[src/rtl/alu_reservation_station_if.sv]
// rtl/alu_reservation_station_if.sv - issue, CDB, ALU-offer and status bundle for the ALU reservation station
interface alu_reservation_station_if #(
  parameter int TAG_W = 4
) ();
  logic             issue_valid;
  logic [1:0]       issue_op;
  logic [31:0]      issue_vj;
  logic [31:0]      issue_vk;
  logic [TAG_W-1:0] issue_qj;
  logic [TAG_W-1:0] issue_qk;
  logic             issue_ready;
  logic [TAG_W-1:0] issue_tag;
  logic             cdb_valid;
  logic [TAG_W-1:0] cdb_tag;
  logic [31:0]      cdb_data;
  logic             alu_available;
  logic             alu_wen;
  logic [1:0]       alu_op;
  logic [31:0]      alu_data1;
  logic [31:0]      alu_data2;
  logic [TAG_W-1:0] alu_tag;
  logic [2:0]       busy_count;

  // Issue unit, CDB and ALU side (drives the station's inputs)
  modport master (
    output issue_valid, issue_op, issue_vj, issue_vk, issue_qj, issue_qk,
    output cdb_valid, cdb_tag, cdb_data, alu_available,
    input  issue_ready, issue_tag, alu_wen, alu_op, alu_data1, alu_data2, alu_tag, busy_count
  );

  // Reservation station side
  modport slave (
    input  issue_valid, issue_op, issue_vj, issue_vk, issue_qj, issue_qk,
    input  cdb_valid, cdb_tag, cdb_data, alu_available,
    output issue_ready, issue_tag, alu_wen, alu_op, alu_data1, alu_data2, alu_tag, busy_count
  );
endinterface

[src/rtl/alu_reservation_station.sv]
// rtl/alu_reservation_station.sv - ALU reservation station with CDB snooping; optional oldest-first select via RS_AGE_SELECT_EN
module alu_reservation_station #(
  parameter int ENTRIES = 3,
  parameter int TAG_W   = 4,
  parameter int RS_BASE = 1
) (
  input logic                      clk,
  input logic                      nRST,
  alu_reservation_station_if.slave rs
);

  // Entry i answers to tag RS_BASE+i on the CDB
  function automatic logic [TAG_W-1:0] own_tag(input int idx);
    return TAG_W'(RS_BASE + idx);
  endfunction

  logic [ENTRIES-1:0] busy_q, busy_d;
  logic [ENTRIES-1:0] disp_q, disp_d;
  logic [1:0]         op_q [ENTRIES];
  logic [1:0]         op_d [ENTRIES];
  logic [31:0]        vj_q [ENTRIES];
  logic [31:0]        vj_d [ENTRIES];
  logic [31:0]        vk_q [ENTRIES];
  logic [31:0]        vk_d [ENTRIES];
  logic [TAG_W-1:0]   qj_q [ENTRIES];
  logic [TAG_W-1:0]   qj_d [ENTRIES];
  logic [TAG_W-1:0]   qk_q [ENTRIES];
  logic [TAG_W-1:0]   qk_d [ENTRIES];
  logic [2:0]         busy_count_q, busy_count_d;

  logic               free_found;
  logic [2:0]         free_idx;
  logic [ENTRIES-1:0] ready;
  logic               sel_found;
  logic [2:0]         sel_idx;
  logic               issue_fire;
  logic               dispatch_fire;

  logic [1:0]         alu_op_o;
  logic [31:0]        alu_data1_o;
  logic [31:0]        alu_data2_o;
  logic [TAG_W-1:0]   alu_tag_o;

  // Lowest non-busy entry receives the next issued instruction
  always_comb begin
    free_found = 1'b0;
    free_idx   = '0;
    for (int i = ENTRIES - 1; i >= 0; i--) begin
      if (!busy_q[i]) begin
        free_found = 1'b1;
        free_idx   = 3'(i);
      end
    end
  end

  // An entry may be offered once both operands are present and it has not gone to the ALU yet
  always_comb begin
    ready = '0;
    for (int i = 0; i < ENTRIES; i++) begin
      ready[i] = busy_q[i] && !disp_q[i] && (qj_q[i] == '0) && (qk_q[i] == '0);
    end
  end

`ifdef RS_AGE_SELECT_EN
  localparam int AW = (ENTRIES > 1) ? $clog2(ENTRIES) : 1;

  logic [AW-1:0] age_q [ENTRIES];
  logic [AW-1:0] age_d [ENTRIES];
  logic [AW-1:0] best_age;

  // Oldest ready entry wins; the strict compare leaves ties on the lower index
  always_comb begin
    sel_found = 1'b0;
    sel_idx   = '0;
    best_age  = '0;
    for (int i = 0; i < ENTRIES; i++) begin
      if (ready[i] && (!sel_found || (age_q[i] > best_age))) begin
        sel_found = 1'b1;
        sel_idx   = 3'(i);
        best_age  = age_q[i];
      end
    end
  end

  // Ages count later issues: the newcomer starts at 0, every other busy entry ages by one
  always_comb begin
    age_d = age_q;
    if (issue_fire) begin
      for (int i = 0; i < ENTRIES; i++) begin
        if (free_idx == 3'(i)) begin
          age_d[i] = '0;
        end else if (busy_q[i] && (age_q[i] != '1)) begin
          age_d[i] = age_q[i] + 1'b1;
        end
      end
    end
  end

  // Age registers
  always_ff @(posedge clk or negedge nRST) begin
    if (!nRST) begin
      for (int i = 0; i < ENTRIES; i++) age_q[i] <= '0;
    end else begin
      age_q <= age_d;
    end
  end
`else
  // Lowest-index ready entry wins
  always_comb begin
    sel_found = 1'b0;
    sel_idx   = '0;
    for (int i = ENTRIES - 1; i >= 0; i--) begin
      if (ready[i]) begin
        sel_found = 1'b1;
        sel_idx   = 3'(i);
      end
    end
  end
`endif

  assign issue_fire    = rs.issue_valid && free_found;
  assign dispatch_fire = sel_found && rs.alu_available;

  // Per-entry next state: allocate free slots, wake operands, mark dispatch, free on own tag
  always_comb begin
    busy_d = busy_q;
    disp_d = disp_q;
    op_d   = op_q;
    vj_d   = vj_q;
    vk_d   = vk_q;
    qj_d   = qj_q;
    qk_d   = qk_q;
    for (int i = 0; i < ENTRIES; i++) begin
      if (busy_q[i]) begin
        if (rs.cdb_valid && (qj_q[i] != '0) && (qj_q[i] == rs.cdb_tag)) begin
          vj_d[i] = rs.cdb_data;
          qj_d[i] = '0;
        end
        if (rs.cdb_valid && (qk_q[i] != '0) && (qk_q[i] == rs.cdb_tag)) begin
          vk_d[i] = rs.cdb_data;
          qk_d[i] = '0;
        end
        if (dispatch_fire && (sel_idx == 3'(i))) begin
          disp_d[i] = 1'b1;
        end
        // The result of this entry is on the CDB, so its tag is no longer in flight
        if (rs.cdb_valid && (rs.cdb_tag == own_tag(i))) begin
          busy_d[i] = 1'b0;
          disp_d[i] = 1'b0;
        end
      end else if (issue_fire && (free_idx == 3'(i))) begin
        busy_d[i] = 1'b1;
        disp_d[i] = 1'b0;
        op_d[i]   = rs.issue_op;
        // Capture an operand that is being broadcast in the same cycle it is issued
        if (rs.cdb_valid && (rs.issue_qj != '0) && (rs.issue_qj == rs.cdb_tag)) begin
          vj_d[i] = rs.cdb_data;
          qj_d[i] = '0;
        end else begin
          vj_d[i] = rs.issue_vj;
          qj_d[i] = rs.issue_qj;
        end
        if (rs.cdb_valid && (rs.issue_qk != '0) && (rs.issue_qk == rs.cdb_tag)) begin
          vk_d[i] = rs.cdb_data;
          qk_d[i] = '0;
        end else begin
          vk_d[i] = rs.issue_vk;
          qk_d[i] = rs.issue_qk;
        end
      end
    end
    busy_count_d = '0;
    for (int i = 0; i < ENTRIES; i++) begin
      busy_count_d = busy_count_d + 3'(busy_d[i]);
    end
  end

  // Entry state registers; reset drops every entry immediately
  always_ff @(posedge clk or negedge nRST) begin
    if (!nRST) begin
      busy_q       <= '0;
      disp_q       <= '0;
      busy_count_q <= '0;
      for (int i = 0; i < ENTRIES; i++) begin
        op_q[i] <= '0;
        vj_q[i] <= '0;
        vk_q[i] <= '0;
        qj_q[i] <= '0;
        qk_q[i] <= '0;
      end
    end else begin
      busy_q       <= busy_d;
      disp_q       <= disp_d;
      busy_count_q <= busy_count_d;
      op_q         <= op_d;
      vj_q         <= vj_d;
      vk_q         <= vk_d;
      qj_q         <= qj_d;
      qk_q         <= qk_d;
    end
  end

  // Present the selected entry to the ALU; everything reads zero when nothing is offered
  always_comb begin
    alu_op_o    = '0;
    alu_data1_o = '0;
    alu_data2_o = '0;
    alu_tag_o   = '0;
    for (int i = 0; i < ENTRIES; i++) begin
      if (sel_found && (sel_idx == 3'(i))) begin
        alu_op_o    = op_q[i];
        alu_data1_o = vj_q[i];
        alu_data2_o = vk_q[i];
        alu_tag_o   = own_tag(i);
      end
    end
  end

  assign rs.issue_ready = free_found;
  assign rs.issue_tag   = own_tag(int'(free_idx));
  assign rs.alu_wen     = sel_found;
  assign rs.alu_op      = alu_op_o;
  assign rs.alu_data1   = alu_data1_o;
  assign rs.alu_data2   = alu_data2_o;
  assign rs.alu_tag     = alu_tag_o;
  assign rs.busy_count  = busy_count_q;

endmodule

[src/flat_wrapper.sv]
// flat-port wrapper written by rule: the top's interface ports become plain ports
module alu_reservation_station_flat 
#(
  parameter int ENTRIES = 3,
  parameter int TAG_W   = 4,
  parameter int RS_BASE = 1
)
  (clk, nRST, rs_issue_valid, rs_issue_op, rs_issue_vj, rs_issue_vk, rs_issue_qj, rs_issue_qk, rs_cdb_valid, rs_cdb_tag, rs_cdb_data, rs_alu_available, rs_issue_ready, rs_issue_tag, rs_alu_wen, rs_alu_op, rs_alu_data1, rs_alu_data2, rs_alu_tag, rs_busy_count);
  alu_reservation_station_if #(.TAG_W(TAG_W)) rs_i ();
  input logic clk;
  input logic nRST;
  input wire logic [$bits(rs_i.issue_valid)-1:0] rs_issue_valid;
  input wire logic [$bits(rs_i.issue_op)-1:0] rs_issue_op;
  input wire logic [$bits(rs_i.issue_vj)-1:0] rs_issue_vj;
  input wire logic [$bits(rs_i.issue_vk)-1:0] rs_issue_vk;
  input wire logic [$bits(rs_i.issue_qj)-1:0] rs_issue_qj;
  input wire logic [$bits(rs_i.issue_qk)-1:0] rs_issue_qk;
  input wire logic [$bits(rs_i.cdb_valid)-1:0] rs_cdb_valid;
  input wire logic [$bits(rs_i.cdb_tag)-1:0] rs_cdb_tag;
  input wire logic [$bits(rs_i.cdb_data)-1:0] rs_cdb_data;
  input wire logic [$bits(rs_i.alu_available)-1:0] rs_alu_available;
  output wire logic [$bits(rs_i.issue_ready)-1:0] rs_issue_ready;
  output wire logic [$bits(rs_i.issue_tag)-1:0] rs_issue_tag;
  output wire logic [$bits(rs_i.alu_wen)-1:0] rs_alu_wen;
  output wire logic [$bits(rs_i.alu_op)-1:0] rs_alu_op;
  output wire logic [$bits(rs_i.alu_data1)-1:0] rs_alu_data1;
  output wire logic [$bits(rs_i.alu_data2)-1:0] rs_alu_data2;
  output wire logic [$bits(rs_i.alu_tag)-1:0] rs_alu_tag;
  output wire logic [$bits(rs_i.busy_count)-1:0] rs_busy_count;
  assign rs_i.issue_valid = rs_issue_valid;
  assign rs_i.issue_op = rs_issue_op;
  assign rs_i.issue_vj = rs_issue_vj;
  assign rs_i.issue_vk = rs_issue_vk;
  assign rs_i.issue_qj = rs_issue_qj;
  assign rs_i.issue_qk = rs_issue_qk;
  assign rs_i.cdb_valid = rs_cdb_valid;
  assign rs_i.cdb_tag = rs_cdb_tag;
  assign rs_i.cdb_data = rs_cdb_data;
  assign rs_i.alu_available = rs_alu_available;
  assign rs_issue_ready = rs_i.issue_ready;
  assign rs_issue_tag = rs_i.issue_tag;
  assign rs_alu_wen = rs_i.alu_wen;
  assign rs_alu_op = rs_i.alu_op;
  assign rs_alu_data1 = rs_i.alu_data1;
  assign rs_alu_data2 = rs_i.alu_data2;
  assign rs_alu_tag = rs_i.alu_tag;
  assign rs_busy_count = rs_i.busy_count;
  alu_reservation_station #(.ENTRIES(ENTRIES), .TAG_W(TAG_W), .RS_BASE(RS_BASE)) u_core (.clk(clk), .nRST(nRST), .rs(rs_i));
endmodule
[config.mk]
export PLATFORM = asap7
export DESIGN_NAME = alu_reservation_station_flat
export DESIGN_NICKNAME = d
export VERILOG_FILES = /design/src/rtl/alu_reservation_station_if.sv /design/src/rtl/alu_reservation_station.sv /design/src/flat_wrapper.sv
export SDC_FILE = /design/constraint.sdc
export NUM_CORES = 1
export LEC_CHECK = 0
export BUFFER_PORTS_ARGS = -buffer_cell BUFx2_ASAP7_75t_R
export CAP_MARGIN = 20
export CORE_ASPECT_RATIO = 1.5
export CORE_UTILIZATION = 50
export CORNER = BC
export CTS_BUF_LIST = BUFx2_ASAP7_75t_R BUFx4_ASAP7_75t_R BUFx8_ASAP7_75t_R
export DETAILED_ROUTE_END_ITERATION = 8
export GPL_TIMING_DRIVEN = 0
export PLACE_DENSITY = 0.73
export SYNTH_ARGS = -nofsm -noshare
export SYNTH_HDL_FRONTEND = slang
export SYNTH_SLANG_ARGS = --single-unit
[constraint.sdc]
# times in ps, capacitances in fF
create_clock -name clk -period 390 [get_ports clk]
set_clock_uncertainty 15 [all_clocks]
set_input_delay 39 -clock clk [delete_from_list [all_inputs] [get_ports clk]]
set_output_delay 39 -clock clk [all_outputs]
set_load 5 [all_outputs]
==> metrics.csv, run 1 <==
metric;value;unit
Iteration-0 DRC Markers;599;
Top FF cell, synth;DFFASRHQNx1;
Seq cells post-synth;230;
Total Power;5.40;mW
max-cap violation count;0;
PnR worst setup slack;2.51;ps
Post-Syn Area;209;um^2
worst-margin pin slew;209;ps
max-slew violation count;0;
Critical Path Source Type;flip-flop;
CTS Buffer Depth;3;
sequential standard cell area;87.2;um^2
# setup viols final;0;
clock latency on the worst-skew pair;65;ps
Syn Inst Count;1412;
routed length on M3;3740;um
Ant. Diodes;0;
Non-Filler Instances;2178;
worst r2r path cells;8;
fin crit share;0.994;
total wire length;7390;um
crit path time final;387;ps
cells taking the most area after synthesis;DFFASRHQNx1 42%, AO221x1 9.0%, AND2x2 5.0%;
largest area contributor in the netlist;DFFASRHQNx1;
most frequent cells in the layout;417 x BUFx2, 230 x DFFASRHQNx1, 230 x TIEHIx1;
gr usage total;0.171;
PortBufs;188;
remaining antenna violation count;0;
wire per inst;3.39;um
Worst Hold Launch;rs_issue_qj[1];
Critical Path Start;u_core.qj_q[9];
die footprint;505;um^2
most common cell after layout, fill and taps aside;BUFx2;
grt ovf;0;
mean area per synthesized cell;0.148;um^2
Syn. warnings;1;
area of the multi-input gates;103;um^2
Worst EP required;336;ps
# DRC;0;
asr flop ratio synth;1.00;
CTS tree;built;
fill count;2243;
Crit Path Class;reg2out;
Worst-path clk slew;12;ps
sequential area share after synthesis;0.417;
final core occ;0.616;
power per cell area;21200;mW/mm^2
hold depth;4;
fmax;2580;MHz
# placed instances;2020;
htree depth;1;
P_leak;125;nW
global-route wire length before repair;10300;um
Root Driver;BUFx8;
vias per inst;8.63;
Placer Congestion;0.654;
vias in the first global route;16500;
area delta synth->final;21.8;%
DP Worst Slack;66.6;ps
status;complete, no violations;
Initial Util;0.506;
FF-to-FF Start;u_core.busy_q[2];
WL M4;1270;um
nets@finish;2092;
HPWL after DPL;5250;um
worst-path maximum fanout;10;
worst min path class;in2reg;
Die Ht;27.0;um
I/O pins;194;
length of routed wiring on M2;2010;um
drt pass-1 iters;4;
WP data arrival;333;ps
Setup crit end kind;primary output;
share of post-route cells with drive strength above 1;0.407;
post-synthesis cell type count;41;
Die X-Extent;18.7;um
max_slew headroom;0.346;
CTS buffer count;26;
pin count of the biggest net entering global routing;85;
Via Count;18800;
Final Hold Fails;0;
CORE AREA;413;um^2
top cell type's share of synthesized area;0.417;
Row Count;92;
maximum vdd drop;9280;uV
Sink Count;230;
==> what timing repair did <==
item                                    4_1_cts  5_1_grt
hold endpoints to repair                    291        0
hold buffers                                107        0
endpoints found under the setup margin        6       34
setup buffers                                 0        5
resized for setup                             2        2
==> power by group <==
group	internal [mW]	total, mW	switching, mW
registers	1.58	1.86	0.280
clock network	0.443	0.779	0.337
logic	1.29	2.76	1.46
==> layout make-up <==
type	count	area share
Multi-Input combinational cell	861	0.404
Inverter	175	0.0301
Tap cell	184	0.0211
Buffer	144	0.0444
Tie cell	235	0.0404
Timing Repair Buffer	303	0.0902
Clock buffer	44	0.0270
Sequential cell	230	0.343
Clock inverter	2	0.000630
==> worst paths after layout <==
| path | slack (ps) | end |
|---|---|---|
| max reg2reg | 100 | u_core.vj_q[18] |
| min reg2reg | 30 | u_core.qj_q[7] |
| max | 3 | rs_alu_data1[22] |
| min in group asynchronous | 15 | u_core.vk_q[92] |
| min | 4 | u_core.qj_q[9] |
| max in group asynchronous | 223 | u_core.vj_q[5] |
==> registers in the layout, indices dropped and copies added, names as in the netlist <==
signal	flops
u_core.op_q	6
u_core.busy_q	3
u_core.qj_q	12
u_core.rs.busy_count	2
u_core.vj_q	96
u_core.disp_q	3
u_core.qk_q	12
u_core.vk_q	96
==> cell usage after synthesis (6+ instances only) <==
master / n
DFFASRHQNx1: 230
INVx1: 174
AO221x1: 129
AND2x2: 120
BUFx2: 118
OR3x1: 77
AO21x1: 76
NOR2x1: 56
NAND2x1: 45
AND3x1: 40
AND4x1: 38
OAI21x1: 37
OA211x2: 35
AO222x2: 34
OA221x2: 32
OA22x2: 32
OA31x2: 31
AO32x1: 20
BUFx3: 18
XNOR2x2: 18
OAI22x1: 7
OR4x1: 6
==> routing by layer <==
metal  global-route usage  part of all wire
M7                      0                 0
M6                      0           0.00014
M5                 0.0529             0.049
M4                 0.0574              0.17
M3                  0.369              0.51
M2                  0.355              0.27
==> worst max-delay path, stage by stage (launching register included) <==
cell and delay, ps:
DFFASRHQNx1 49, AND4x2 33, NAND2x1 8, OR4x1 27, BUFx3 20, OA211x2 31
BUFx6f 17, BUFx6f 16, AO222x2 35, BUFx2 21
==> through the flow <==
stage | area, um^2 | hold WS, ps | TNS [ps]
floorplan | 219 | 7.10 | 0
global placement | 238 | 28.1 | 0
detailed placement | 239 | 29.1 | 0
CTS | 254 | 1.02 | 0
global route | 255 | 1.25 | -2.07
finish | 255 | 4.13 | 0
==> logic make-up after synthesis <==
logic type | Yosys count | share of synthesized area
compound gates | 441 | 0.302
xor+xnor | 21 | 0.0161
fa+ha+maj | 1 | 0.000977
buf+inv | 319 | 0.0906
flops | 230 | 0.417
other cells | 2 | 0.000419
simple gates | 398 | 0.172
(Power assumes the default switching activity.)
==> inputs of run 2 (changes only) <==
--- a/config.mk
+++ b/config.mk
@@ -13,7 +13,9 @@
 export CTS_BUF_LIST = BUFx2_ASAP7_75t_R BUFx4_ASAP7_75t_R BUFx8_ASAP7_75t_R
 export DETAILED_ROUTE_END_ITERATION = 8
 export GPL_TIMING_DRIVEN = 0
+export HOLD_SLACK_MARGIN = 15.0
 export PLACE_DENSITY = 0.73
+export SLEW_MARGIN = 20
 export SYNTH_ARGS = -nofsm -noshare
 export SYNTH_HDL_FRONTEND = slang
 export SYNTH_SLANG_ARGS = --single-unit
==> metrics.csv, run 2 (synthesis results as in run 1) <==
metric;value;unit
CTS tree;built;
slowest CP cell;DFFASRHQNx1;
max-slew violation count;0;
I/O pins;194;
vias in the first global route;17800;
final instance area;268;um^2
fill count;2213;
final core occ;0.649;
htree depth;1;
Setup crit end kind;primary output;
CTS Buffer Depth;3;
wire per inst;3.20;um
biggest regs;u_core.vj_q: 96 flops, u_core.vk_q: 96 flops;
max-cap violation count;0;
share of post-route cells with drive strength above 1;0.459;
remaining antenna violation count;0;
worst path cell trace;AND4x1 -> NAND2x1 -> OR4x1 -> BUFx3 -> OA211x2 -> BUFx6f -> BUFx6f -> AO222x2 -> BUFx2;
total wire length;7580;um
fin crit share;0.985;
Row Count;92;
layer with the highest usage;M3;
Total Power;5.48;mW
Root Driver;BUFx8;
P_leak;133;nW
fmax;2600;MHz
die footprint;505;um^2
vias per inst;8.33;
Die X-Extent;18.7;um
most common cell after layout, fill and taps aside;BUFx2;
Ant. Diodes;0;
gr usage total;0.176;
Buf/Inv on CP;4;
pin count of the biggest net entering global routing;81;
RSZ-0062 raised after global routing;false;
Final TNS setup;0;ps
worst-margin pin slew;238;ps
Crit Path Class;reg2out;
crit path time final;384;ps
# setup viols final;0;
area delta synth->final;28.4;%
grt ovf;0;
area post-placement;239;um^2
Worst EP required;336;ps
# DRC;0;
Die Ht;27.0;um
Max stage delay on crit path;47;ps
worst min path class;in2reg;
Sink Count;230;
nets@finish;2290;
crit-path most repeated cell;BUFx6f;
Via Count;19800;
max_slew headroom;0.257;
clock latency on the worst-skew pair;64;ps
GRT M3 Usage;0.379;
Critical Path Source Type;flip-flop;
power per cell area;20400;mW/mm^2
GRT M2 Usage;0.358;
Initial Util;0.506;
Final Hold Fails;0;
HPWL after DPL;5260;um
drt pass-1 iters;4;
WP data arrival;330;ps
maximum vdd drop;8230;uV
worst hold margin;16.3;ps
most frequent cells in the layout;609 x BUFx2, 230 x DFFASRHQNx1, 230 x TIEHIx1;
worst-path maximum fanout;10;
CORE AREA;413;um^2
status;complete, no violations;
CTS buffer count;26;
PortBufs;188;
global-route wire length before repair;10700;um
Placer Congestion;0.654;
GR Util M4;0.0628;
CP delay by family, top;buffers and inverters;
Iteration-0 DRC Markers;624;
Worst-path clk slew;14;ps
[run 2: worst paths after layout]
| path | from | end | slack, ps | cells past startpoint |
|---|---|---|---|---|
| worst max-delay path | u_core.qj_q[9] | rs_alu_data1[22] | 6 | 9 |
| worst min-delay path | rs_cdb_data[20] | u_core.vk_q[52] | 16 | 5 |
| worst max register to register | u_core.busy_q[2] | u_core.vj_q[25] | 102 | 8 |
| worst min register to register | u_core.qj_q[7] | u_core.qj_q[7] | 30 | 1 |
| max in group asynchronous | nRST | u_core.vj_q[43] | 240 | 7 |
| min in group asynchronous | nRST | u_core.vj_q[58] | 35 | 7 |
[run 2: area by class of cell]
| type | count | area (um^2) | share of cell area |
|---|---|---|---|
| tie | 235 | 10.3 | 0.0383 |
| timing repair buffer | 501 | 37.4 | 0.139 |
| clock buffer | 35 | 6.02 | 0.0224 |
| buffer | 144 | 11.3 | 0.0421 |
| multi-input combinational | 861 | 103 | 0.383 |
| clock inverter | 6 | 0.365 | 0.00136 |
| inverter | 175 | 7.67 | 0.0286 |
| sequential | 230 | 87.2 | 0.325 |
| tap | 184 | 5.37 | 0.0200 |
[run 2: what timing repair did]
action,CTS,global route
setup endpoints to repair,4,24
hold endpoints to repair,457,0
setup buffers,0,5
hold buffers,305,0
resized for setup,1,1
[run 2: layer usage]
layer | up-vias | wire [um]
M1 | 6460 | -
M7 | - | 0
M4 | 359 | 1370
M6 | 0 | 9
M3 | 2383 | 3810
M2 | 10500 | 1970
M5 | 12 | 420
[run 2: worst min-delay path: cells and delay by family]
| family | cells | cell delay [ps] |
|---|---|---|
| simple gates | 1 | 15 |
| compound gates | 1 | 17 |
| buf+inv | 3 | 39 |
[run 2: metrics by stage]
step                      cells  setup WS, ps
after CTS                  2366         0.333
after global routing       2371         0.607
after global placement     2017          25.5
after floorplan            1645           115
after detailed placement   2020          66.8
final                      2371          5.85
[run 2: power breakdown]
group	total [mW]	switching [mW]	leakage (nW)	internal, mW
clock network	0.729	0.329	5.43	0.400
logic	2.89	1.50	100	1.39
registers	1.86	0.280	27.2	1.58
total	5.48	2.11	133	3.37
==> inputs of run 3 (changes only) <==
--- a/config.mk
+++ b/config.mk
@@ -8,13 +8,13 @@
 export BUFFER_PORTS_ARGS = -buffer_cell BUFx2_ASAP7_75t_R
 export CAP_MARGIN = 20
 export CORE_ASPECT_RATIO = 1.5
-export CORE_UTILIZATION = 50
+export CORE_UTILIZATION = 40
 export CORNER = BC
 export CTS_BUF_LIST = BUFx2_ASAP7_75t_R BUFx4_ASAP7_75t_R BUFx8_ASAP7_75t_R
 export DETAILED_ROUTE_END_ITERATION = 8
 export GPL_TIMING_DRIVEN = 0
 export HOLD_SLACK_MARGIN = 15.0
-export PLACE_DENSITY = 0.73
+export PLACE_DENSITY = 0.61
 export SLEW_MARGIN = 20
 export SYNTH_ARGS = -nofsm -noshare
 export SYNTH_HDL_FRONTEND = slang
==> metrics.csv, run 3 (synthesis results as in run 1) <==
metric;value;unit
Sink Count;230;
biggest regs;u_core.vj_q: 96 flops, u_core.vk_q: 96 flops;
CORE AREA;518;um^2
max_slew headroom;0.259;
total wire length;8100;um
RSZ-0062 raised after global routing;false;
flop2flop setup slack;96;ps
Setup crit end kind;primary output;
gr usage total;0.153;
drt pass-1 iters;5;
Final Hold Fails;0;
area delta synth->final;29.1;%
wire per inst;3.37;um
share of post-route cells with drive strength above 1;0.461;
clock latency on the worst-skew pair;66;ps
Row Count;103;
HPWL after DPL;5640;um
P_leak;134;nW
final core occ;0.521;
pin count of the biggest net entering global routing;74;
Worst EP required;336;ps
vias in the first global route;17400;
grt ovf;0;
worst hold margin;17.4;ps
worst-path maximum fanout;10;
most common cell after layout, fill and taps aside;BUFx2;
PortBufs;188;
Initial Util;0.403;
Worst R2R End;u_core.vj_q[17];
Root Driver;BUFx8;
# DRC;0;
CTS Buffer Depth;3;
# setup viols final;0;
hold depth;5;
Iteration-0 DRC Markers;628;
vias per inst;8.16;
Final TNS setup;0;ps
final instance area;270;um^2
Crit Path Class;reg2out;
status;complete, no violations;
Ant. Diodes;0;
CTS tree;built;
Placer Congestion;0.636;
WP data arrival;329;ps
Via Count;19600;
Worst Hold Launch;rs_issue_qj[2];
PnR worst setup slack;7.26;ps
crit path time final;383;ps
FF-to-FF Start;u_core.busy_q[2];
CTS buffer count;27;
max-slew violation count;0;
most frequent cells in the layout;620 x BUFx2, 230 x DFFASRHQNx1, 230 x TIEHIx1;
Worst-path clk slew;12;ps
fmax;2610;MHz
global-route wire length before repair;11200;um
power per cell area;20500;mW/mm^2
nets@finish;2294;
max-cap violation count;0;
htree depth;1;
worst-margin pin slew;237;ps
worst r2r path cells;8;
Die X-Extent;20.7;um
worst min path class;in2reg;
maximum vdd drop;5620;uV
fin crit share;0.981;
die footprint;620;um^2
Die Ht;30.0;um
remaining antenna violation count;0;
I/O pins;194;
Critical Path Source Type;flip-flop;
Min-Delay Endpoint;u_core.qj_q[2];
area post-placement;240;um^2
DP Worst Slack;63.3;ps
run 3: critical path: stages (launching register included):
cell and delay (ps):
DFFASRHQNx1 49, AND4x2 33, AND5x1 34, BUFx2 31, OR4x1 17, BUFx2 24, BUFx3 32, OAI21x1 11
BUFx2 21
run 3: timing repair:
item                                   4_1_cts  5_1_grt
setup endpoints to repair                   21       38
hold buffers                               309        1
pin swaps                                    0        1
setup buffers                                0        3
resized for setup                            3        4
endpoints found under the hold margin      328        1
run 3: metrics by stage:
stage	power (mW)	instances
final	5.53	2402
after detailed placement	4.54	2042
after global placement	4.52	2039
after global routing	5.65	2402
after floorplan	3.93	1645
after CTS	5.48	2398
run 3: final cells by class:
type	instances	area, um^2
Sequential cell	230	87.2
Tie cell	235	10.3
Clock buffer	43	6.60
Multi-Input combinational cell	861	103
Buffer	144	11.4
Inverter	175	7.67
Timing Repair Buffer	504	37.6
Clock inverter	4	0.277
Fill cell	2865	248
Tap cell	206	6.01
run 3: report_power, final:
part           switching [mW]  internal, mW  total [mW]  leakage (nW)
registers               0.281          1.58        1.86          27.2
clock network           0.338         0.425       0.763          5.75
logic                    1.51          1.39        2.91           101
run 3: how the worst max path moves through the flow:
stage | slack (ps) | end | start | cells past startpoint
2_1_floorplan | 115 | rs_alu_data1[24] | u_core.qj_q[9] | 8
3_3_place_gp | 14 | u_core.vj_q[9] | nRST | 1
3_5_place_dp | 63 | rs_alu_data1[3] | u_core.qj_q[9] | 8
4_1_cts | 0.3 | rs_alu_data1[22] | u_core.qj_q[9] | 9
5_1_grt | 1 | rs_alu_data1[22] | u_core.qj_q[9] | 9
6_report | 7 | rs_alu_data2[8] | u_core.qj_q[9] | 8
run 3: per-layer routing:
metal	global-route usage	up-vias	share of wire	routed length, um
M1	-	6473	-	-
M2	0.315	11000	0.31	2500
M3	0.344	1846	0.53	4250
M4	0.0395	239	0.13	1040
M5	0.0395	2	0.037	300
M6	0	2	0	0
M7	0.00180	-	0.0014	11
